This run uses the IHP SG13G2 PDK with a modified .lib file. The gates' delay, capacitance and power values were changed, so the results differ from those of the original IHP SG13G2. The other PDK files (.lef, .gds, wire RC) are unchanged.

<file path="src/rtl/sramlike_bus_arbiter_pkg.sv">
// Shared encodings for the two-master sram-like bus arbiter: FSM states,
// transaction owner identifiers and sram-like transfer size codes.
package sramlike_bus_arbiter_pkg;

    typedef enum logic [1:0] {
        ARB_IDLE = 2'd0,
        ARB_ADDR = 2'd1,
        ARB_DATA = 2'd2
    } arb_state_t;

    localparam logic OWN_INST = 1'b0;
    localparam logic OWN_DATA = 1'b1;

    localparam logic [1:0] SZ_BYTE = 2'b00;
    localparam logic [1:0] SZ_HALF = 2'b01;
    localparam logic [1:0] SZ_WORD = 2'b10;

endpackage

</file>
<file path="src/rtl/sramlike_bus_arbiter.sv">
// Shares one sram-like slave port between instruction and data masters, one
// outstanding transaction. Define ARB_ROUND_ROBIN_EN for alternating grants.
module sramlike_bus_arbiter
    import sramlike_bus_arbiter_pkg::*;
#(
    parameter int unsigned ADDR_W = 32,
    parameter int unsigned DATA_W = 32
) (
    input  logic              clk,
    input  logic              rst,

    input  logic              i_req,
    input  logic              i_wr,
    input  logic [1:0]        i_size,
    input  logic [ADDR_W-1:0] i_addr,
    input  logic [DATA_W-1:0] i_wdata,
    output logic              i_addr_ok,
    output logic              i_data_ok,
    output logic [DATA_W-1:0] i_rdata,

    input  logic              d_req,
    input  logic              d_wr,
    input  logic [1:0]        d_size,
    input  logic [ADDR_W-1:0] d_addr,
    input  logic [DATA_W-1:0] d_wdata,
    output logic              d_addr_ok,
    output logic              d_data_ok,
    output logic [DATA_W-1:0] d_rdata,

    output logic              m_req,
    output logic              m_wr,
    output logic [1:0]        m_size,
    output logic [ADDR_W-1:0] m_addr,
    output logic [DATA_W-1:0] m_wdata,
    input  logic              m_addr_ok,
    input  logic              m_data_ok,
    input  logic [DATA_W-1:0] m_rdata
);

    arb_state_t state, state_nxt;
    logic       owner, owner_nxt;
    logic       grant;
    logic       sel;
    logic       sel_req;
    logic       req_int;
    logic       addr_ok_int;
    logic       data_ok_int;

`ifdef ARB_ROUND_ROBIN_EN
    logic       last_grant;
`endif

    // Grant is only meaningful in IDLE; afterwards the latched owner steers the mux.
    always_comb begin
        grant = d_req ? OWN_DATA : OWN_INST;
`ifdef ARB_ROUND_ROBIN_EN
        if (d_req && i_req) begin
            grant = (last_grant == OWN_INST) ? OWN_DATA : OWN_INST;
        end
`endif
    end

    assign sel     = (state == ARB_IDLE) ? grant : owner;
    assign sel_req = (sel == OWN_DATA) ? d_req : i_req;

    always_comb begin
        state_nxt   = state;
        owner_nxt   = owner;
        req_int     = 1'b0;
        addr_ok_int = 1'b0;
        data_ok_int = 1'b0;
        case (state)
            ARB_IDLE: begin
                req_int = sel_req;
                if (sel_req) begin
                    owner_nxt   = grant;
                    addr_ok_int = m_addr_ok;
                    state_nxt   = m_addr_ok ? ARB_DATA : ARB_ADDR;
                end
            end
            ARB_ADDR: begin
                req_int = sel_req;
                // A dropped request is a pipeline flush: abandon without issuing.
                if (!sel_req) begin
                    state_nxt = ARB_IDLE;
                end else if (m_addr_ok) begin
                    addr_ok_int = 1'b1;
                    state_nxt   = ARB_DATA;
                end
            end
            ARB_DATA: begin
                data_ok_int = m_data_ok;
                if (m_data_ok) begin
                    state_nxt = ARB_IDLE;
                end
            end
            default: begin
                state_nxt = ARB_IDLE;
            end
        endcase
    end

    always_ff @(posedge clk) begin
        if (rst) begin
            state <= ARB_IDLE;
            owner <= OWN_INST;
        end else begin
            state <= state_nxt;
            owner <= owner_nxt;
        end
    end

`ifdef ARB_ROUND_ROBIN_EN
    always_ff @(posedge clk) begin
        if (rst) begin
            last_grant <= OWN_INST;
        end else if ((state != ARB_DATA) && (state_nxt == ARB_DATA)) begin
            last_grant <= owner_nxt;
        end
    end
`endif

    assign m_req   = req_int & ~rst;
    assign m_wr    = (sel == OWN_DATA) ? d_wr    : i_wr;
    assign m_size  = (sel == OWN_DATA) ? d_size  : i_size;
    assign m_addr  = (sel == OWN_DATA) ? d_addr  : i_addr;
    assign m_wdata = (sel == OWN_DATA) ? d_wdata : i_wdata;

    assign i_addr_ok = addr_ok_int & (sel == OWN_INST) & ~rst;
    assign d_addr_ok = addr_ok_int & (sel == OWN_DATA) & ~rst;
    assign i_data_ok = data_ok_int & (owner == OWN_INST) & ~rst;
    assign d_data_ok = data_ok_int & (owner == OWN_DATA) & ~rst;

    assign i_rdata = m_rdata;
    assign d_rdata = m_rdata;

endmodule

</file>
<file path="config.mk">
export PLATFORM = ihp-sg13g2
export DESIGN_NAME = sramlike_bus_arbiter
export DESIGN_NICKNAME = d
export VERILOG_FILES = /design/src/rtl/sramlike_bus_arbiter_pkg.sv /design/src/rtl/sramlike_bus_arbiter.sv
export SDC_FILE = /design/constraint.sdc
export NUM_CORES = 1
export LEC_CHECK = 0
export BUFFER_PORTS_ARGS = -buffer_cell sg13g2_buf_1
export CORE_ASPECT_RATIO = 1.4
export CORE_UTILIZATION = 26
export CTS_BUF_LIST = sg13g2_buf_2 sg13g2_buf_4 sg13g2_buf_8
export CTS_CLUSTER_SIZE = 5
export DETAILED_ROUTE_END_ITERATION = 12
export GPL_TIMING_DRIVEN = 0
export LIB_FILES = /design/modified/sg13g2_stdcell_typ_1p20V_25C.lib
export PLACE_DENSITY_LB_ADDON = 0.25
export SLEW_MARGIN = 20
export SYNTH_ARGS = -nofsm -noshare
export SYNTH_HDL_FRONTEND = slang
export SYNTH_SLANG_ARGS = --single-unit
</file>
<file path="constraint.sdc">
create_clock -name clk -period 1.1 [get_ports clk]
set_input_delay 0.11 -clock clk [delete_from_list [all_inputs] [get_ports clk]]
set_output_delay 0.11 -clock clk [all_outputs]
set_load 0.05 [all_outputs]
</file>
<file path="ihp-sg13g2_excerpts/config.mk">
# From ihp-sg13g2/config.mk (excerpt)
# A value set with ?= is a default, which the design's own settings replace.
export DONT_USE_CELLS += \
sg13g2_lgcp_1 \
sg13g2_sighold \
sg13g2_slgcp_1 \
sg13g2_dfrbp_2
export CORE_MARGIN ?= 17.5
export PLACE_DENSITY ?= 0.65
export MIN_ROUTING_LAYER    ?= Metal2
export MAX_ROUTING_LAYER    ?= Metal5
</file>
<file path="ihp-sg13g2_excerpts/tech.lef">
# From ihp-sg13g2/lef/sg13g2_tech.lef (excerpt)
LAYER Metal2
  TYPE ROUTING ;
  DIRECTION VERTICAL ;
  PITCH 0.48 ;
  WIDTH 0.20 ;
END Metal2
LAYER Metal3
  TYPE ROUTING ;
  DIRECTION HORIZONTAL ;
  PITCH 0.42 ;
  WIDTH 0.20 ;
END Metal3
LAYER Metal4
  TYPE ROUTING ;
  DIRECTION VERTICAL ;
  PITCH 0.48 ;
  WIDTH 0.20 ;
END Metal4
LAYER Metal5
  TYPE ROUTING ;
  DIRECTION HORIZONTAL ;
  PITCH 0.42 ;
  WIDTH 0.20 ;
END Metal5
# From ihp-sg13g2/lef/sg13g2_stdcell.lef (excerpt)
SITE CoreSite
  CLASS CORE ;
  SIZE 0.48 BY 3.78 ;
END CoreSite
</file>
<file path="ihp-sg13g2_excerpts/setRC.tcl">
# From ihp-sg13g2/setRC.tcl (excerpt)
# kohm/um and pF/um, for estimates until the routed wires are extracted.
set_layer_rc -layer Metal2 -resistance 2.53519E-03 -capacitance 1.69121E-04
set_layer_rc -layer Metal3 -resistance 1.54329E-03 -capacitance 1.82832E-04
set_layer_rc -layer Metal4 -resistance 6.31424E-04 -capacitance 1.66454E-04
set_layer_rc -layer Metal5 -resistance 6.84051E-04 -capacitance 8.57431E-05
set_wire_rc -signal -resistance 2.07259E-03 -capacitance 1.73072E-04
set_wire_rc -clock -resistance 2.48603E-03 -capacitance 1.44812E-04
</file>
<file path="ihp-sg13g2_excerpts/modified/cells.lib">
/* modified .lib (not the original values) */
/* Excerpt of the modified library that the flow read. It holds, for a selection of cell families,
   the type with the most total area after synthesis of run 1. Some cells of the worst setup path
   after layout of run 1 are included. Delay tables are given for some arcs of that path, cut to the
   rows and columns near its slews and loads. Where several tables fit an arc's edges, the slowest
   sets its delay; tables that set no delay on this path are left out. The other tables are samples,
   cut to their first index points. Everything else is left out. */
/* /design/modified/sg13g2_stdcell_typ_1p20V_25C.lib (modified) */
library (sg13g2_stdcell_typ_1p20V_25C) {
  delay_model : table_lookup;
  capacitive_load_unit (1,pf);
  leakage_power_unit : "1pW";
  time_unit : "1ns";
  voltage_unit : "1V";
  input_threshold_pct_fall : 50;
  input_threshold_pct_rise : 50;
  nom_voltage : 1.2;
  output_threshold_pct_fall : 50;
  output_threshold_pct_rise : 50;
  slew_lower_threshold_pct_fall : 20;
  slew_lower_threshold_pct_rise : 20;
  slew_upper_threshold_pct_fall : 80;
  slew_upper_threshold_pct_rise : 80;
  power_lut_template (POWER_7x7ds1) {
    variable_1 : input_transition_time;
    variable_2 : total_output_net_capacitance;
  }
  lu_table_template (TIMING_DELAY_7x7ds1) {
    variable_1 : input_net_transition;
    variable_2 : total_output_net_capacitance;
  }
  power_lut_template (passive_POWER_7x1ds1) {
    variable_1 : input_transition_time;
  }
  cell (sg13g2_a21oi_1) {
    area : 9.072;
    cell_leakage_power : 89.2921;
    pin (Y) {
      direction : "output";
      function : "!((A1*A2)+B1)";
      max_capacitance : 0.3;
      timing () {
        related_pin : "A1";
        timing_sense : negative_unate;
        timing_type : combinational;
        cell_rise (TIMING_DELAY_7x7ds1) {
          index_1 ("0.0186, 0.0966, 0.174");
          index_2 ("0.001, 0.0234, 0.039");
          values ( \
            "0.0361209, 0.137601, 0.206927", \
            "0.0559388, 0.162595, 0.232247", \
            "0.0667872, 0.183608, 0.254146" \
          );
        }
      }
    }
    pin (A1) {
      direction : "input";
      capacitance : 0.00334545;
    }
    pin (A2) {
      direction : "input";
      capacitance : 0.00338493;
    }
    pin (B1) {
      direction : "input";
      capacitance : 0.0031949;
    }
  }
  cell (sg13g2_buf_1) {
    area : 7.2576;
    cell_leakage_power : 95.9758;
    pin (X) {
      direction : "output";
      function : "A";
      max_capacitance : 0.3;
      internal_power () {
        related_pin : "A";
        rise_power (POWER_7x7ds1) {
          index_1 ("0.0186, 0.0966");
          index_2 ("0.001, 0.0234, 0.039");
          values ( \
            "0.00760018, 0.00814548, 0.00813147", \
            "0.00723926, 0.00768622, 0.00778836" \
          );
        }
      }
    }
    pin (A) {
      direction : "input";
      capacitance : 0.0026708;
    }
  }
  cell (sg13g2_buf_16) {
    area : 45.36;
    pin (X) {
      direction : "output";
      function : "A";
      max_capacitance : 4.8;
      timing () {
        related_pin : "A";
        timing_sense : positive_unate;
        timing_type : combinational;
        cell_fall (TIMING_DELAY_7x7ds1) {
          index_1 ("0.0186, 0.0966, 0.174");
          index_2 ("0.001, 0.3744");
          values ( \
            "0.0643854, 0.132151", \
            "0.10216, 0.171246", \
            "0.127241, 0.198409" \
          );
        }
      }
    }
    pin (A) {
      direction : "input";
      capacitance : 0.0201189;
    }
  }
  cell (sg13g2_buf_4) {
    area : 14.5152;
    pin (X) {
      direction : "output";
      function : "A";
      max_capacitance : 1.2;
      timing () {
        related_pin : "A";
        timing_sense : positive_unate;
        timing_type : combinational;
        cell_rise (TIMING_DELAY_7x7ds1) {
          index_1 ("0.0966, 0.174");
          index_2 ("0.001, 0.0936");
          values ( \
            "0.114813, 0.193141", \
            "0.14491, 0.225761" \
          );
        }
      }
    }
    pin (A) {
      direction : "input";
      capacitance : 0.00436854;
    }
  }
  cell (sg13g2_dfrbpq_1) {
    area : 48.9888;
    cell_leakage_power : 433.939;
    pin (Q) {
      direction : "output";
      function : "IQ";
      max_capacitance : 0.3;
    }
    pin (CLK) {
      direction : "input";
      capacitance : 0.00332362;
      internal_power () {
        rise_power (passive_POWER_7x1ds1) {
          index_1 ("0.0186, 0.0966");
          values ( \
            "0.0108259, 0.0104473" \
          );
        }
      }
    }
    pin (D) {
      direction : "input";
      capacitance : 0.00170354;
    }
    pin (RESET_B) {
      direction : "input";
      capacitance : 0.00610399;
    }
    ff (IQ,IQN) {
      clear : "RESET_B'";
      clocked_on : "CLK";
      next_state : "D";
    }
  }
  cell (sg13g2_dfrbpq_2) {
    area : 50.8032;
    pin (Q) {
      direction : "output";
      function : "IQ";
      max_capacitance : 0.6;
      timing () {
        related_pin : "CLK";
        timing_sense : non_unate;
        timing_type : rising_edge;
        cell_fall (TIMING_DELAY_7x7ds1) {
          index_1 ("0.0186, 0.0966, 0.174");
          index_2 ("0.001, 0.0468");
          values ( \
            "0.170132, 0.233752", \
            "0.20846, 0.272007", \
            "0.234282, 0.297824" \
          );
        }
      }
    }
    pin (CLK) {
      direction : "input";
      capacitance : 0.00333487;
    }
    pin (D) {
      direction : "input";
      capacitance : 0.00170794;
    }
    pin (RESET_B) {
      direction : "input";
      capacitance : 0.00615686;
    }
    ff (IQ,IQN) {
      clear : "RESET_B'";
      clocked_on : "CLK";
      next_state : "D";
    }
  }
  cell (sg13g2_inv_1) {
    area : 5.4432;
    cell_leakage_power : 56.0728;
    pin (Y) {
      direction : "output";
      function : "!(A)";
      max_capacitance : 0.3;
      timing () {
        related_pin : "A";
        timing_sense : negative_unate;
        timing_type : combinational;
        cell_rise (TIMING_DELAY_7x7ds1) {
          index_1 ("0.0186, 0.0966");
          index_2 ("0.001, 0.0234, 0.039");
          values ( \
            "0.0197421, 0.081501, 0.123012", \
            "0.0382401, 0.122284, 0.165448" \
          );
        }
      }
    }
    pin (A) {
      direction : "input";
      capacitance : 0.00243733;
    }
  }
  cell (sg13g2_mux2_1) {
    area : 18.144;
    cell_leakage_power : 258.656;
    pin (X) {
      direction : "output";
      function : "(!S*A0)+(S*A1)";
      max_capacitance : 0.3;
      internal_power () {
        related_pin : "S";
        rise_power (POWER_7x7ds1) {
          index_1 ("0.0186, 0.0966");
          index_2 ("0.001, 0.0234");
          values ( \
            "0.0104383, 0.010876", \
            "0.0103332, 0.0107487" \
          );
        }
      }
    }
    pin (A0) {
      direction : "input";
      capacitance : 0.00264152;
    }
    pin (A1) {
      direction : "input";
      capacitance : 0.00274038;
    }
    pin (S) {
      direction : "input";
      capacitance : 0.00479779;
    }
  }
  cell (sg13g2_mux2_2) {
    area : 19.9584;
    pin (X) {
      direction : "output";
      function : "(!S*A0)+(S*A1)";
      max_capacitance : 0.6;
      timing () {
        related_pin : "S";
        timing_sense : negative_unate;
        timing_type : combinational;
        when : "(A0 * !A1)";
        cell_fall (TIMING_DELAY_7x7ds1) {
          index_1 ("0.0186, 0.0966");
          index_2 ("0.001, 0.0468");
          values ( \
            "0.182354, 0.271952", \
            "0.220381, 0.310266" \
          );
        }
      }
    }
    pin (A0) {
      direction : "input";
      capacitance : 0.00263348;
    }
    pin (A1) {
      direction : "input";
      capacitance : 0.00273151;
    }
    pin (S) {
      direction : "input";
      capacitance : 0.00479007;
    }
  }
  cell (sg13g2_nand2b_1) {
    area : 9.072;
    cell_leakage_power : 137.621;
    pin (Y) {
      direction : "output";
      function : "!(!A_N*B)";
      max_capacitance : 0.3;
      timing () {
        related_pin : "A_N";
        timing_sense : positive_unate;
        timing_type : combinational;
        cell_rise (TIMING_DELAY_7x7ds1) {
          index_1 ("0.0186, 0.0966");
          index_2 ("0.001, 0.0234");
          values ( \
            "0.0442764, 0.0999286", \
            "0.0726249, 0.128762" \
          );
        }
      }
    }
    pin (A_N) {
      direction : "input";
      capacitance : 0.00253366;
    }
    pin (B) {
      direction : "input";
      capacitance : 0.00341867;
    }
  }
  cell (sg13g2_nor2_2) {
    area : 10.8864;
    pin (Y) {
      direction : "output";
      function : "!(A+B)";
      max_capacitance : 0.3;
      timing () {
        related_pin : "A";
        timing_sense : negative_unate;
        timing_type : combinational;
        cell_rise (TIMING_DELAY_7x7ds1) {
          index_1 ("0.0186, 0.0966, 0.174");
          index_2 ("0.001, 0.0234, 0.039");
          values ( \
            "0.044122, 0.118947, 0.169747", \
            "0.0702555, 0.153326, 0.205017", \
            "0.0835412, 0.180018, 0.234724" \
          );
        }
      }
    }
    pin (A) {
      direction : "input";
      capacitance : 0.00615152;
    }
    pin (B) {
      direction : "input";
      capacitance : 0.00594058;
    }
  }
  cell (sg13g2_nor4_1) {
    area : 10.8864;
    cell_leakage_power : 66.8404;
    pin (Y) {
      direction : "output";
      function : "!(A+B+C+D)";
      max_capacitance : 0.3;
    }
    pin (A) {
      direction : "input";
      capacitance : 0.00316595;
    }
    pin (B) {
      direction : "input";
      capacitance : 0.00318318;
    }
    pin (C) {
      direction : "input";
      capacitance : 0.00315067;
    }
    pin (D) {
      direction : "input";
      capacitance : 0.00300255;
    }
  }
  cell (sg13g2_nor4_2) {
    area : 21.7728;
    pin (Y) {
      direction : "output";
      function : "!(A+B+C+D)";
      max_capacitance : 0.6;
      timing () {
        related_pin : "C";
        timing_sense : negative_unate;
        timing_type : combinational;
        cell_rise (TIMING_DELAY_7x7ds1) {
          index_1 ("0.0186, 0.0966, 0.174");
          index_2 ("0.001, 0.0468, 0.078");
          values ( \
            "0.102468, 0.410487, 0.617062", \
            "0.128985, 0.439744, 0.646944", \
            "0.14681, 0.466947, 0.674415" \
          );
        }
      }
    }
    pin (A) {
      direction : "input";
      capacitance : 0.00610441;
    }
    pin (B) {
      direction : "input";
      capacitance : 0.00606019;
    }
    pin (C) {
      direction : "input";
      capacitance : 0.00601238;
    }
    pin (D) {
      direction : "input";
      capacitance : 0.00586601;
    }
  }
  cell (sg13g2_o21ai_1) {
    area : 9.072;
    cell_leakage_power : 119.042;
    pin (Y) {
      direction : "output";
      function : "!((A1+A2)*B1)";
      max_capacitance : 0.3;
      timing () {
        related_pin : "A1";
        timing_sense : negative_unate;
        timing_type : combinational;
        cell_rise (TIMING_DELAY_7x7ds1) {
          index_1 ("0.0186, 0.0966, 0.174");
          index_2 ("0.001, 0.0234");
          values ( \
            "0.0775361, 0.259407", \
            "0.110604, 0.296997", \
            "0.132105, 0.329167" \
          );
        }
      }
    }
    pin (A1) {
      direction : "input";
      capacitance : 0.00286582;
    }
    pin (A2) {
      direction : "input";
      capacitance : 0.00283951;
    }
    pin (B1) {
      direction : "input";
      capacitance : 0.00272819;
    }
  }
  cell (sg13g2_or2_2) {
    area : 10.8864;
    cell_leakage_power : 181.569;
    pin (X) {
      direction : "output";
      function : "(A+B)";
      max_capacitance : 0.6;
      timing () {
        related_pin : "A";
        timing_sense : positive_unate;
        timing_type : combinational;
        cell_rise (TIMING_DELAY_7x7ds1) {
          index_1 ("0.0186, 0.0966");
          index_2 ("0.001, 0.0468, 0.078");
          values ( \
            "0.0492673, 0.102258, 0.134562", \
            "0.0800103, 0.13357, 0.165861" \
          );
        }
      }
    }
    pin (A) {
      direction : "input";
      capacitance : 0.00201399;
    }
    pin (B) {
      direction : "input";
      capacitance : 0.00187258;
    }
  }
  cell (sg13g2_tiehi) {
    area : 7.2576;
    cell_leakage_power : 41.8076;
    pin (L_HI) {
      direction : "output";
      function : "1";
    }
  }
}
</file>
(results with the modified .lib)
=== Yosys cells after proc, flatten, opt, wreduce, memory -nomap -nowiden ===
Cells that the tools add are included.

* Register bits: 3
* Bits in latches: 0
* RAM bits: 0
* Bits in read-only memories: 0
* Bits of input ports: 172
* Output and inout port bits: 136
* Logic and storage cells: 42
* Memories kept: 0

* $add $sub $neg: 0
* Multipliers: 0
* Div/mod/pow operators: 0
* $lt $le $gt $ge: 0
* Equal/unequal tests: 5
* Shifts and indexed selects: 0
* Muxes and demuxes: 19
* Bitwise logic cells: 12
* Reduce and logical (&&, ||, !) cells: 4

{| class="wikitable"
|+ Operators by type and width
! cell !! number
|-
| 32-bit 2-to-1 mux || 2
|-
| 2-bit 2-to-1 mux || 6
|-
| 1-bit bitwise AND || 9
|-
| 1-bit 2-to-1 mux || 9
|-
| 2-bit case mux with 3 select lines || 1
|-
| 2-bit != test (second input constant) || 2
|-
| 3-bit != test (second input constant) || 1
|-
| 1-bit NOT || 3
|-
| 3-bit AND reduction || 1
|-
| 2-bit by 1-bit equality test with 1-bit output (second input constant) || 1
|-
| 2-bit equality test (second input constant) || 1
|-
| 2-bit logical NOT || 1
|-
| 1-bit case mux with 2 select lines || 1
|-
| 2-bit AND reduction || 1
|-
| 2-bit OR reduction || 1
|}

=== Longest topological paths before layout ===
Gate-level depths: netlist of run 1.

* Word-level depth: 7
* Gate-level depth with buffers: 6
* Gate-level depth less buffers: 3

=== Worst setup path after synthesis of run 1 ===
OpenSTA, ideal clock, no wires.

* Path kind: register -> output
* Start: register state[0]
* End: output d_addr_ok
* Arrival time: 1.314 ns
* Setup slack: -0.324 ns
* Stages on the path, launching flop included: 4
* Cells stage by stage: dfrbpq_1 > nor2_2 > mux2_2 > nor4_1

* Cells in the longest elaborated chain, start to end: 7
* Elaborated cells between the ends (all ways): 9
* Classes of those cells: 1 x eq/ne; 5 x mux; 2 x bitwise; 1 x reduce/logical

{| class="wikitable"
|+ Ends and longest elaborated chain
! what !! line !! text
|-
| start, declared || sramlike_bus_arbiter.sv:40 || <nowiki>arb_state_t state, state_nxt;</nowiki>
|-
| start signal, assigned || sramlike_bus_arbiter.sv:108 || <nowiki>state <= state_nxt;</nowiki>
|-
| 2-bit logical NOT || sramlike_bus_arbiter.sv:63, sramlike_bus_arbiter.sv:72 ||
|-
| 1-bit 2-to-1 mux || sramlike_bus_arbiter.sv:63 || <nowiki>assign sel = (state == ARB_IDLE) ? grant : owner;</nowiki>
|-
| 1-bit 2-to-1 mux || sramlike_bus_arbiter.sv:64 || <nowiki>assign sel_req = (sel == OWN_DATA) ? d_req : i_req;</nowiki>
|-
| 1-bit 2-to-1 mux (on tied branches) || sramlike_bus_arbiter.sv:84, sramlike_bus_arbiter.sv:75 ||
|-
| 1-bit case mux with 2 select lines || sramlike_bus_arbiter.sv:72 || <nowiki>case (state)</nowiki>
|-
| 1-bit bitwise AND * (2 in a row) || sramlike_bus_arbiter.sv:130 || <nowiki>assign d_addr_ok = addr_ok_int & (sel == OWN_DATA) & ~rst;</nowiki>
|-
| end, declared || sramlike_bus_arbiter.sv:26 || <nowiki>output logic d_addr_ok,</nowiki>
|}

Mark *: on every way between the ends. The rest lies on a longest branch, timed or not.

=== Final worst setup path of run 1 ===
* Start: register state[0]
* End: output i_addr_ok

* Cells in the longest elaborated chain, start to end: 7
* Elaborated cells between the ends (all ways): 10
* Classes of those cells: 1 x eq/ne; 5 x mux; 3 x bitwise; 1 x reduce/logical

{| class="wikitable"
|+ Ends and longest elaborated chain
! what !! line !! text
|-
| 2-bit logical NOT || sramlike_bus_arbiter.sv:63, sramlike_bus_arbiter.sv:72 ||
|-
| 1-bit 2-to-1 mux || sramlike_bus_arbiter.sv:63 ||
|-
| 1-bit 2-to-1 mux || sramlike_bus_arbiter.sv:64 ||
|-
| 1-bit 2-to-1 mux (on tied branches) || sramlike_bus_arbiter.sv:84, sramlike_bus_arbiter.sv:75 ||
|-
| 1-bit case mux with 2 select lines || sramlike_bus_arbiter.sv:72 ||
|-
| 1-bit bitwise AND * (2 in a row) || sramlike_bus_arbiter.sv:129 || <nowiki>assign i_addr_ok = addr_ok_int & (sel == OWN_INST) & ~rst;</nowiki>
|-
| end, declared || sramlike_bus_arbiter.sv:17 || <nowiki>output logic i_addr_ok,</nowiki>
|}

Marks and branches as above.

=== The excerpt's cells in the synthesized netlist of run 1 ===
{| class="wikitable"
|+ Instances and area
! library cell !! number !! total area (µm²)
|-
| mux2_1 || 61 || 1106.8
|-
| buf_1 || 64 || 464.5
|-
| mux2_2 || 10 || 199.6
|-
| dfrbpq_1 || 3 || 147.0
|-
| buf_16 || 3 || 136.1
|-
| nor4_1 || 3 || 32.7
|-
| inv_1 || 5 || 27.2
|-
| o21ai_1 || 3 || 27.2
|-
| nor4_2 || 1 || 21.8
|-
| a21oi_1 || 2 || 18.1
|-
| nand2b_1 || 2 || 18.1
|-
| nor2_2 || 1 || 10.9
|-
| or2_2 || 1 || 10.9
|-
| tiehi || 1 || 7.3
|-
| other types (7) || 13 || 188.7
|-
| all cells || 173 || 2416.8
|}

=== Slew, load and delay along the final worst setup path of run 1 ===
With extracted wires. A load is pins plus wire; the timer also models wire resistance, so a delay can differ from the table's value at that load.

* Path kind: register -> output
* Clock arrival at the launching flip-flop: 0.1608 ns

{| class="wikitable"
|+ Arcs
! library cell !! arc !! edge in and out !! input wire delay (ns) !! input slew (ns) !! fanout !! load capacitance (pF) !! cell delay (ns) !! arrival at the output (ns)
|-
| dfrbpq_2 || CLK->Q || rise->fall || 0.0000 || 0.0290 || 2 || 0.0129 || 0.1917 || 0.3524
|-
| nor2_2 || A->Y || fall->rise || 0.0002 || 0.0336 || 2 || 0.0090 || 0.0766 || 0.4292
|-
| mux2_2 || S->X || rise->fall || 0.0000 || 0.0619 || 4 || 0.0336 || 0.2669 || 0.6962
|-
| buf_16 || A->X || fall->fall || 0.0006 || 0.0973 || 2 || 0.0241 || 0.1066 || 0.8034
|-
| buf_16 || A->X || fall->fall || 0.0003 || 0.0236 || 4 || 0.0511 || 0.0757 || 0.8794
|-
| buf_16 || A->X || fall->fall || 0.0006 || 0.0256 || 2 || 0.0250 || 0.0721 || 0.9520
|-
| buf_16 || A->X || fall->fall || 0.0003 || 0.0212 || 8 || 0.0540 || 0.0750 || 1.0273
|-
| nor4_2 || C->Y || fall->rise || 0.0003 || 0.0260 || 1 || 0.0054 || 0.1346 || 1.1622
|-
| buf_4 || A->X || rise->rise || 0.0000 || 0.1337 || 1 || 0.0545 || 0.1746 || 1.3368
|}

* Arrival time: 1.3378 ns
* Data required time: 0.9900 ns
* Setup slack: -0.3478 ns

(results with the modified .lib)
==> impl_results.md, run 1 <==
* Hpwl dp at 11820 um
* Port Buffer Count at 275
* Fin crit share at 131.6%
* Status: finished with violations
* Worst R2R End: state[0]
* Routed wl Metal4 at 245 um
* Final Cell Area at 6305 um2
* Slew @ Worst Pin at 0.2487 ns
* Peak fanout along the critical path at 8
* CP required at 0.99 ns
* Final nets at 655
* CTS Hold Bufs at 0
* Critical path class: reg -> out
* Total CTS buffers at 3
* Worst slew margin at 90.08%
* Skew final at 0.002662 ns
* Post-Syn Instances at 173
* Number of synthesized register bits at 3
* CP arrival at 1.34 ns
* Post-synthesis instance area at 2417 um2
* Die Y at 149.1 um
* Max-fanout violation count at 0
* RSZ-0062 raised after global routing: true
* Die ar. at 17370 um2
* Antenna cell count at 0
* Startpoint Class: flop
* Tap cells at 0
* Routed Metal2 length at 8499 um
* Overall Global Routing Usage at 11.49%
* Share of cells above drive strength 1 at 37.14%
* Post-synthesis sequential area ratio at 6.081%
* Metal3 Wirelength at 6426 um
* PwrDens at 473.8 nW/um2
* Worst Setup End Kind: primary output
* Initial antenna violation count at 0
* Via count at 2229
* Leakage at 204.3 nW
* Boundary pin count at 308
* Initial DRC Count at 125
* Starting density of the core at 27.18%
* Die W at 116.5 um
* Final WL at 15170 um
* Final setup viols at 70
* Clk root buf: buf_4
* Clk Latency, worst-skew pair at 0.16 ns
* Failing checks: negative setup slack
* Reg-to-reg setup timing slack at 0.06 ns
* Final Core Density at 70.90%
* Largest family of logic cells by synthesized area: multiplexers
* Warnings from Yosys at 1
* Routed Antenna Nets at 0
* Global-route wire length before repair at 21200 um
* Peak supply drop at 0.005176 V
* Area after DPL at 4609 um2
* Mean Syn Cell Area at 13.97 um2
* Site Rows at 29
* Reg2reg start: state[0]
* Core ar. at 8892 um2
* FMAX at 690.7 MHz
* Max H-tree Level at 1
* CTS max path bufs at 2
* Place WS at -0.8475 ns
* DRC viols at 0
* Placed cells at 457
* Register-to-Register Path Depth at 8
* Non-filler instance count after layout at 482
* Vias in the first global route at 2346
* Syn-to-layout area delta at 160.9%
* Post-synth top flop: dfrbpq_1
* Vias/cell at 4.624
* Setup ws final at -0.3478 ns
* Max-slew violations at 0
* Final Wtd Congestion at 0.6284
* Final hold violation count at 0
* Setup crit end: i_addr_ok
* Post-synthesis mux area share at 54.05%
* Post-layout min period at 1.448 ns
* Post-detailed-route wirelength per cell at 31.47 um
* Largest net degree at the start of global routing at 9
* Clk slew on worst S/H paths at 0.03 ns
* Compound-Gate Fraction of Synth Area at 2.402%
* Hold Path Class: in -> reg
* Fraction of the mapped netlist area in simple logic gates at 6.306%
* Max cap viols at 0
* Yosys cell types at 21
* DR pass1 iterations at 4
* CTS sink count at 3
* Worst Setup SP: state[0]
* CTS tree: built
* Total grt overflow at 0
* XOR/XNOR Fraction of Synth Area at 0%
[cell usage after synthesis (2+ instances only)]
library cell	number	area [um2]
a21oi_1	2	18.14
buf_1	64	464.5
buf_16	3	136.1
buf_8	5	117.9
dfrbpq_1	3	147.0
inv_1	5	27.22
mux2_1	61	1107
mux2_2	10	199.6
nand2_1	2	14.52
nand2b_1	2	18.14
nor2_1	2	14.52
nor4_1	3	32.66
o21ai_1	3	27.22
[stage by stage]
step | hold slack [ns] | TNS (ns) | power [mW]
floorplan | 0.1594 | -1.423 | 1.452
global placement | 0.3107 | -13.43 | 1.858
detailed placement | 0.3084 | -32.65 | 1.892
CTS | 0.1363 | -21.57 | 2.968
global route | 0.1511 | -23.09 | 3.081
finish | 0.1379 | -19.92 | 2.988
[flip-flops by register name, summed over array words and instances (netlist names)]
name,count
state,2
owner,1
[power by group]
part	internal, mW	total, mW	switching, mW
Combinational	1.51	2.63	1.12
Clock	0.155	0.198	0.0428
Sequential	0.157	0.163	0.00575
[repair_timing]
item	CTS	global route
setup buffers	24	5
setup endpoints to repair	70	71
pin swaps	3	3
resized for setup	249	20
[worst max-delay path, cell delays in order, from the launching register on]
cell and delay, ns:
dfrbpq_2 0.19, nor2_2 0.08, mux2_2 0.27, buf_16 0.11, buf_16 0.08, buf_16 0.07, buf_16 0.08, nor4_2 0.13
buf_4 0.17
[logic make-up after synthesis]
group	Yosys count
AO/OA/AOI/OAI	6
buffers and inverters	77
flip-flops	3
multiplexers	71
other	1
AND/OR/NAND/NOR	15
[layout by cell type, fill, tap and decap left out, drive strengths merged]
cell | synthesis | routed
a21o | 1 | 1
a21oi | 2 | 2
buf | 72 | 379
dfrbpq | 3 | 3
inv | 5 | 5
mux2 | 71 | 71
nand2 | 2 | 2
nand2b | 2 | 2
nand4 | 1 | 1
nor2 | 3 | 3
nor2b | 1 | 1
nor3 | 1 | 1
nor4 | 4 | 4
o21ai | 3 | 3
or2 | 1 | 1
tiehi | 1 | 3
[worst min path at each step]
stage                     cells past startpoint       end      start
after global routing                          2  state[0]  m_addr_ok
after detailed placement                      2  state[0]  m_addr_ok
after global placement                        2  state[0]  m_addr_ok
after CTS                                     2  state[0]  m_addr_ok
after floorplan                               1     owner        rst
final                                         2  state[0]  m_addr_ok
[per-layer routing]
layer / part of all wire (%) / track usage, % / up-vias
Metal1: - / - / 1153
Metal2: 56 / 31.55 / 1033
Metal3: 42 / 16.61 / 43
Metal4: 1.6 / 0 / 0
Metal5: 0 / 0 / -
[cell type report]
cell class	count	area (um2)
plain buffers	68	645.9
clock buffers	4	52.62
fillers	387	2587
inverters	5	27.22
multi-input cells	92	1660
flip-flops and latches	3	152.4
tie cells	3	21.77
repair buffers	307	3745
(Power assumes the default switching activity.)
==> inputs of run 2 (changes only) <==
CORE_ASPECT_RATIO = 1.2   (was 1.4)
(results with the modified .lib)
==> run 2 against run 1 <==
  * The run still ends with negative setup slack unresolved
  * Clock skew about the same
  * Setup slack got worse by 0.034 ns
  * First-iteration DRC count unchanged
  * Cell area decreased by 0.78%
  * Flip-flop and latch count unchanged
  * Global-route usage decreased by 0.43 points
  * Sequential power about the same
  * Hold slack improved by 0.0072 ns
  * Combinational power about the same
  * Clock power about the same
  * Non-clock buffer count decreased by 2
  * Critical endpoint unchanged
  * Highest routed layer unchanged
==> impl_results.md, run 2 (synthesis gave the netlist of run 1 again) <==
* Boundary pin count at 308 (unchanged)
* Core ar. at 8916 um2 (+0.27%)
* Final Cell Area at 6256 um2 (-0.78%)
* Critical path cell sequence: nor2_2 > mux2_2 > buf_8 > buf_16 > buf_16 > buf_16 > buf_16 > nor4_2 > buf_4
* Hold Path Class: in -> reg
* Hold endpoint: owner
* Setup ws final at -0.3816 ns (-0.03381 ns)
* Routed wl Metal4 at 176 um (-28%)
* Post-detailed-route wirelength per cell at 31.32 um (-0.50%)
* Total CTS buffers at 3 (unchanged)
* Max-fanout violation count at 0 (unchanged)
* Worst Setup End Kind: primary output
* Leakage at 202.5 nW (-0.88%)
* Most used cell, CP: buf_16
* Final Core Density at 70.17% (-0.74 points)
* Final Wtd Congestion at 0.6449 (+2.6%)
* Clk Latency, worst-skew pair at 0.16 ns (about the same)
* Metal2 usage at 29.09% (-2.5 points)
* Syn-to-layout area delta at 158.9%
* CTS Hold Bufs at 0 (unchanged)
* Vias/cell at 4.577 (-1.0%)
* Die ar. at 17300 um2 (-0.39%)
* Hpwl dp at 11800 um (-0.15%)
* Max-slew violations at 0 (unchanged)
* RSZ-0062 raised after global routing: true
* Total grt overflow at 0 (unchanged)
* Antenna cell count at 0 (unchanged)
* Worst R2R End: state[0]
* Via count at 2197 (-1.4%)
* Peak supply drop at 0.005438 V (+5.1%)
* Min-delay src: rst
* Worst slew margin at 89.56% (-0.52 points)
* Vias in the first global route at 2321 (-1.1%)
* Gr busiest metal: Metal2
* Largest net degree at the start of global routing at 9 (unchanged)
* Max H-tree Level at 1 (unchanged)
* CTS tree: built
* Commonest non-fill, non-tap cell in the layout: buf_1
* Largest Register: state
* Max FFs per register at 2 (unchanged)
* CP required at 0.99 ns (about the same)
* Commonest cells after routing, fill and taps aside: 279 x buf_1, 69 x mux2_2, 61 x buf_8, 19 x buf_4, 14 x buf_16
* DRC viols at 0 (unchanged)
* Site Rows at 27 (-6.9%)
* CTS sink count at 3 (unchanged)
* Metal3 Track Usage GR at 16.86% (+0.25 points)
* FMAX at 675.0 MHz (-2.3%)
* Startpoint Class: flop
* Final setup viols at 69 (-1.4%)
* Overall Global Routing Usage at 11.06% (-0.43 points)
* Post-layout min period at 1.482 ns (+0.03381 ns)
* Routed Antenna Nets at 0 (unchanged)
* Port Buffer Count at 275 (unchanged)
* GR Metal4 Demand/Resource at 0% (unchanged)
* Initial DRC Count at 125 (unchanged)
* Final hold violation count at 0 (unchanged)
* Starting density of the core at 27.11% (-0.072 points)
* Slowest stage delay, CP at 0.22 ns (-0.05 ns)
* Slew @ Worst Pin at 0.2617 ns (+0.01295 ns)
* Placed cells at 457 (unchanged)
* WHS Path Cells at 2 (unchanged)
* Fillcell total at 424 (+9.6%)
* Final hold slack at 0.1451 ns (+0.007192 ns)
* Register-to-Register Path Depth at 5 (-3)
* PwrDens at 475.5 nW/um2 (+0.36%)
* Non-filler instance count after layout at 480 (-0.41%)
* Fin crit share at 134.7% (+3.1 points)
* Clk root buf: buf_4
* Die W at 123.0 um (+5.6%)
* Reg2reg start: state[0]
* CTS max path bufs at 2 (unchanged)
* Slowest-stage cell, CP: mux2_2
* Metal3 Wirelength at 6447 um (+0.33%)
* Max cap viols at 0 (unchanged)
* Peak fanout along the critical path at 8 (unchanged)
* CP arrival at 1.37 ns (+0.03 ns)
* Critical path class: reg -> out
* Area after DPL at 4609 um2 (unchanged)
* Final nets at 653 (-0.31%)
* Tap cells at 0 (unchanged)
* Global-route wire length before repair at 20610 um (-2.8%)
* Final WL at 15030 um (-0.91%)
* Biggest regs: state: 2 flops, owner: 1 flops
* Reg-to-reg setup timing slack at 0.28 ns (+0.22 ns)
* Initial antenna violation count at 0 (unchanged)
* DR pass1 iterations at 4 (unchanged)
* Die Y at 140.6 um (-5.7%)
* Setup TNS at -22.99 ns (-3.061 ns)
* Status: finished with violations
* Routed Metal2 length at 8407 um (-1.1%)
* Skew final at 0.003004 ns (+0.0003424 ns)
* Share of cells above drive strength 1 at 36.25% (-0.89 points)
* Failing checks: negative setup slack
* Clk slew on worst S/H paths at 0.03 ns (about the same)
==> run 2: repair_timing <==
item	CTS	global route
setup endpoints to repair	70	71
setup buffers	16	8
gates resized for setup	232	19
pin swaps	3	4
==> run 2: worst max-delay path by stage <==
stage	startpoint	to	slack, ns
finish	state[0]	i_addr_ok	-0.38
CTS	state[1]	i_addr_ok	-0.40
global placement	state[1]	i_addr_ok	-0.27
floorplan	state[0]	i_addr_ok	-0.27
detailed placement	state[1]	m_wdata[26]	-0.82
global route	state[0]	m_wdata[6]	-0.44
==> run 2: area by class of cell <==
cell class / count / area [um2] / area share (%)
timing repair buffer: 303 / 3643 / 58.24
multi-input combinational: 92 / 1646 / 26.31
buffer: 70 / 714.9 / 11.43
sequential: 3 / 150.6 / 2.407
clock buffer: 4 / 52.62 / 0.8411
inverter: 5 / 27.22 / 0.4350
tie: 3 / 21.77 / 0.3480
==> run 2: worst max-delay path: cells and delay by family (launching register included) <==
kind | cells | cell delay, ns
simple gates | 2 | 0.22
buf+inv | 6 | 0.57
flops | 1 | 0.19
mux | 1 | 0.22
==> run 2: stage by stage <==
| step | worst slack (ns) | total power [mW] |
|---|---|---|
| final | -0.3816 | 2.975 |
| after global routing | -0.4382 | 3.068 |
| after CTS | -0.4026 | 2.927 |
| after detailed placement | -0.8203 | 1.890 |
| after global placement | -0.2748 | 1.863 |
| after floorplan | -0.2703 | 1.452 |
==> run 2: layer usage <==
layer   vias up  part of all wire [%]
Metal1     1147                     -
Metal2     1018                    56
Metal3       32                    43
Metal4        0                   1.2
Metal5        -                     0
==> run 2: where the power goes <==
part | internal (mW) | total [mW] | switching (mW)
combinational | 1.50 | 2.62 | 1.11
clock | 0.155 | 0.197 | 0.0421
sequential | 0.156 | 0.161 | 0.00510
total | 1.81 | 2.97 | 1.16
==> inputs of run 3 (changes only) <==
CORE_ASPECT_RATIO = 1.4   (was 1.2)
CORE_UTILIZATION = 29   (was 26)
clock period = 1.7 ns   (was 1.1 ns; I/O delays follow)
(results with the modified .lib)
==> run 3 against run 2 <==
  * The flow now finishes without violations
  * Cell area down 25%
  * Non-clock buffer count fell by 16
  * Hold slack gained 0.053 ns
  * Final cell count decreased by 3.3%
  * Flip-flop and latch count unchanged
  * Largest power group unchanged
==> impl_results.md, run 3 (synthesis gave the netlist of run 1 again) <==
* Status: completed
* Max cap viols at 0 (unchanged)
* Slowest-stage cell, CP: mux2_2
* Clk root buf: buf_4
* CP arrival at 1.45 ns (+0.08 ns)
* Metal2 usage at 24.25% (-4.8 points)
* Biggest regs: state: 2 flops, owner: 1 flops
* Worst slew margin at 89.97% (+0.41 points)
* Commonest cells after routing, fill and taps aside: 327 x buf_1, 61 x mux2_1, 13 x buf_4, 11 x buf_2, 10 x mux2_2
* Final WL at 12370 um (-18%)
* Initial antenna violation count at 0 (unchanged)
* WHS Path Cells at 2 (unchanged)
* Startpoint Class: flop
* Total CTS buffers at 3 (unchanged)
* Port Buffer Count at 275 (unchanged)
* Final nets at 637 (-2.5%)
* Hpwl dp at 11580 um (-1.9%)
* Vias in the first global route at 2163 (-6.8%)
* Routed Antenna Nets at 0 (unchanged)
* Max-slew violations at 0 (unchanged)
* Starting density of the core at 29.73% (+2.6 points)
* Peak fanout along the critical path at 8 (unchanged)
* Largest net degree at the start of global routing at 9 (unchanged)
* GR Metal4 Demand/Resource at 0.2428% (+0.24 points)
* CTS max path bufs at 2 (unchanged)
* Boundary pin count at 308 (unchanged)
* Max FFs per register at 2 (unchanged)
* Syn-to-layout area delta at 93.62%
* Global-route wire length before repair at 16900 um (-18%)
* Setup ws final at 0.08040 ns (+0.4620 ns)
* Initial DRC Count at 69 (-45%)
* Skew final at 0.003573 ns (+0.0005692 ns)
* Clk slew on worst S/H paths at 0.03 ns (about the same)
* Hold Path Class: in -> reg
* Final Core Density at 57.57% (-13 points)
* Max H-tree Level at 1 (unchanged)
* Slowest stage delay, CP at 0.22 ns (about the same)
* Largest Register: state
* Final Wtd Congestion at 0.6369 (-1.2%)
* Commonest non-fill, non-tap cell in the layout: buf_1
* Post-layout min period at 1.620 ns
* Core ar. at 8129 um2 (-8.8%)
* Most used cell, CP: buf_8
* Site Rows at 28 (+3.7%)
* Final setup viols at 0 (-100%)
* Total grt overflow at 0 (unchanged)
* Place WS at -0.2866 ns (+0.5338 ns)
* Tap cells at 0 (unchanged)
* Metal3 Track Usage GR at 15.91% (-0.95 points)
* Slew @ Worst Pin at 0.2514 ns (-0.01024 ns)
* CP required at 1.53 ns (+0.54 ns)
* Overall Global Routing Usage at 9.838% (-1.2 points)
* Via count at 2038 (-7.2%)
* Die ar. at 16040 um2 (-7.3%)
* Clk Latency, worst-skew pair at 0.16 ns (about the same)
* DRC viols at 0 (unchanged)
* Antenna cell count at 0 (unchanged)
* FMAX at 617.4 MHz
* CTS tree: built
* Max-fanout violation count at 0 (unchanged)
* Die Y at 143.0 um (+1.7%)
* Die W at 112.2 um (-8.8%)
* Gr busiest metal: Metal2
* DR pass1 iterations at 4 (unchanged)
* Share of cells above drive strength 1 at 10.56% (-26 points)
* Post-detailed-route wirelength per cell at 26.65 um (-15%)
* Register-to-Register Path Depth at 4 (-1)
* CTS Hold Bufs at 0 (unchanged)
* CTS sink count at 3 (unchanged)
* Worst Setup End Kind: primary output
* Peak supply drop at 0.002701 V (-50%)
* Fin crit share at 95.27%
* Leakage at 191.3 nW (-5.5%)
* Final hold violation count at 0 (unchanged)
* PwrDens at 290.4 nW/um2 (-39%)
* Critical path class: reg -> out
* Critical path cell sequence: nor2_2 > mux2_2 > buf_8 > buf_16 > buf_8 > buf_16 > buf_8 > nor4_2 > buf_4
* Vias/cell at 4.392 (-4.0%)
==> run 3: power by group <==
part,switching (mW),total (mW),internal (mW)
Combinational,0.631,1.12,0.493
Sequential,0.00400,0.105,0.101
Clock,0.0297,0.130,0.100
==> run 3: final cells by class <==
class,instances,area (um2)
Clock buffer,4,52.62
Timing Repair Buffer,285,2192
Multi-Input combinational cell,92,1517
Tie cell,3,21.77
Sequential cell,3,150.6
Fill cell,489,3449
Inverter,5,27.22
Buffer,72,718.5
==> run 3: repair_timing <==
action	in CTS	in global routing
gates resized for setup	33	5
setup endpoints to repair	58	39
cloned	0	0
pin swaps	1	2
setup buffers	1	2
==> run 3: path summary, 6_finish.rpt <==
check,from,to,slack (ns)
setup reg to reg,state[1],state[0],0.91
hold reg to reg,state[0],state[1],0.38
hold / removal,m_addr_ok,state[0],0.20
setup / recovery,state[0],i_addr_ok,0.08
==> run 3: stage by stage <==
stage | area [um2] | std cells | hold slack, ns | TNS [ns] | power (mW)
after floorplan | 2431 | 175 | 0.2194 | 0 | 0.9017
after global placement | 4427 | 450 | 0.3458 | 0 | 1.169
after detailed placement | 4478 | 457 | 0.3482 | -4.468 | 1.187
after CTS | 4648 | 462 | 0.1990 | 0 | 1.358
after global routing | 4679 | 464 | 0.2043 | -0.005438 | 1.421
final | 4679 | 464 | 0.1985 | 0 | 1.359
==> run 3: critical path: cells and delay by family, from the launching register on <==
kind / cells / cell delay [ns]
buffers and inverters: 6 / 0.61
DFF: 1 / 0.20
muxes: 1 / 0.22
and+or+nand+nor: 2 / 0.23
==> run 3: routing by layer <==
metal,wire length [um],up-vias
Metal1,-,1115
Metal2,6653,905
Metal3,5625,18
Metal4,87,0
Metal5,0,-
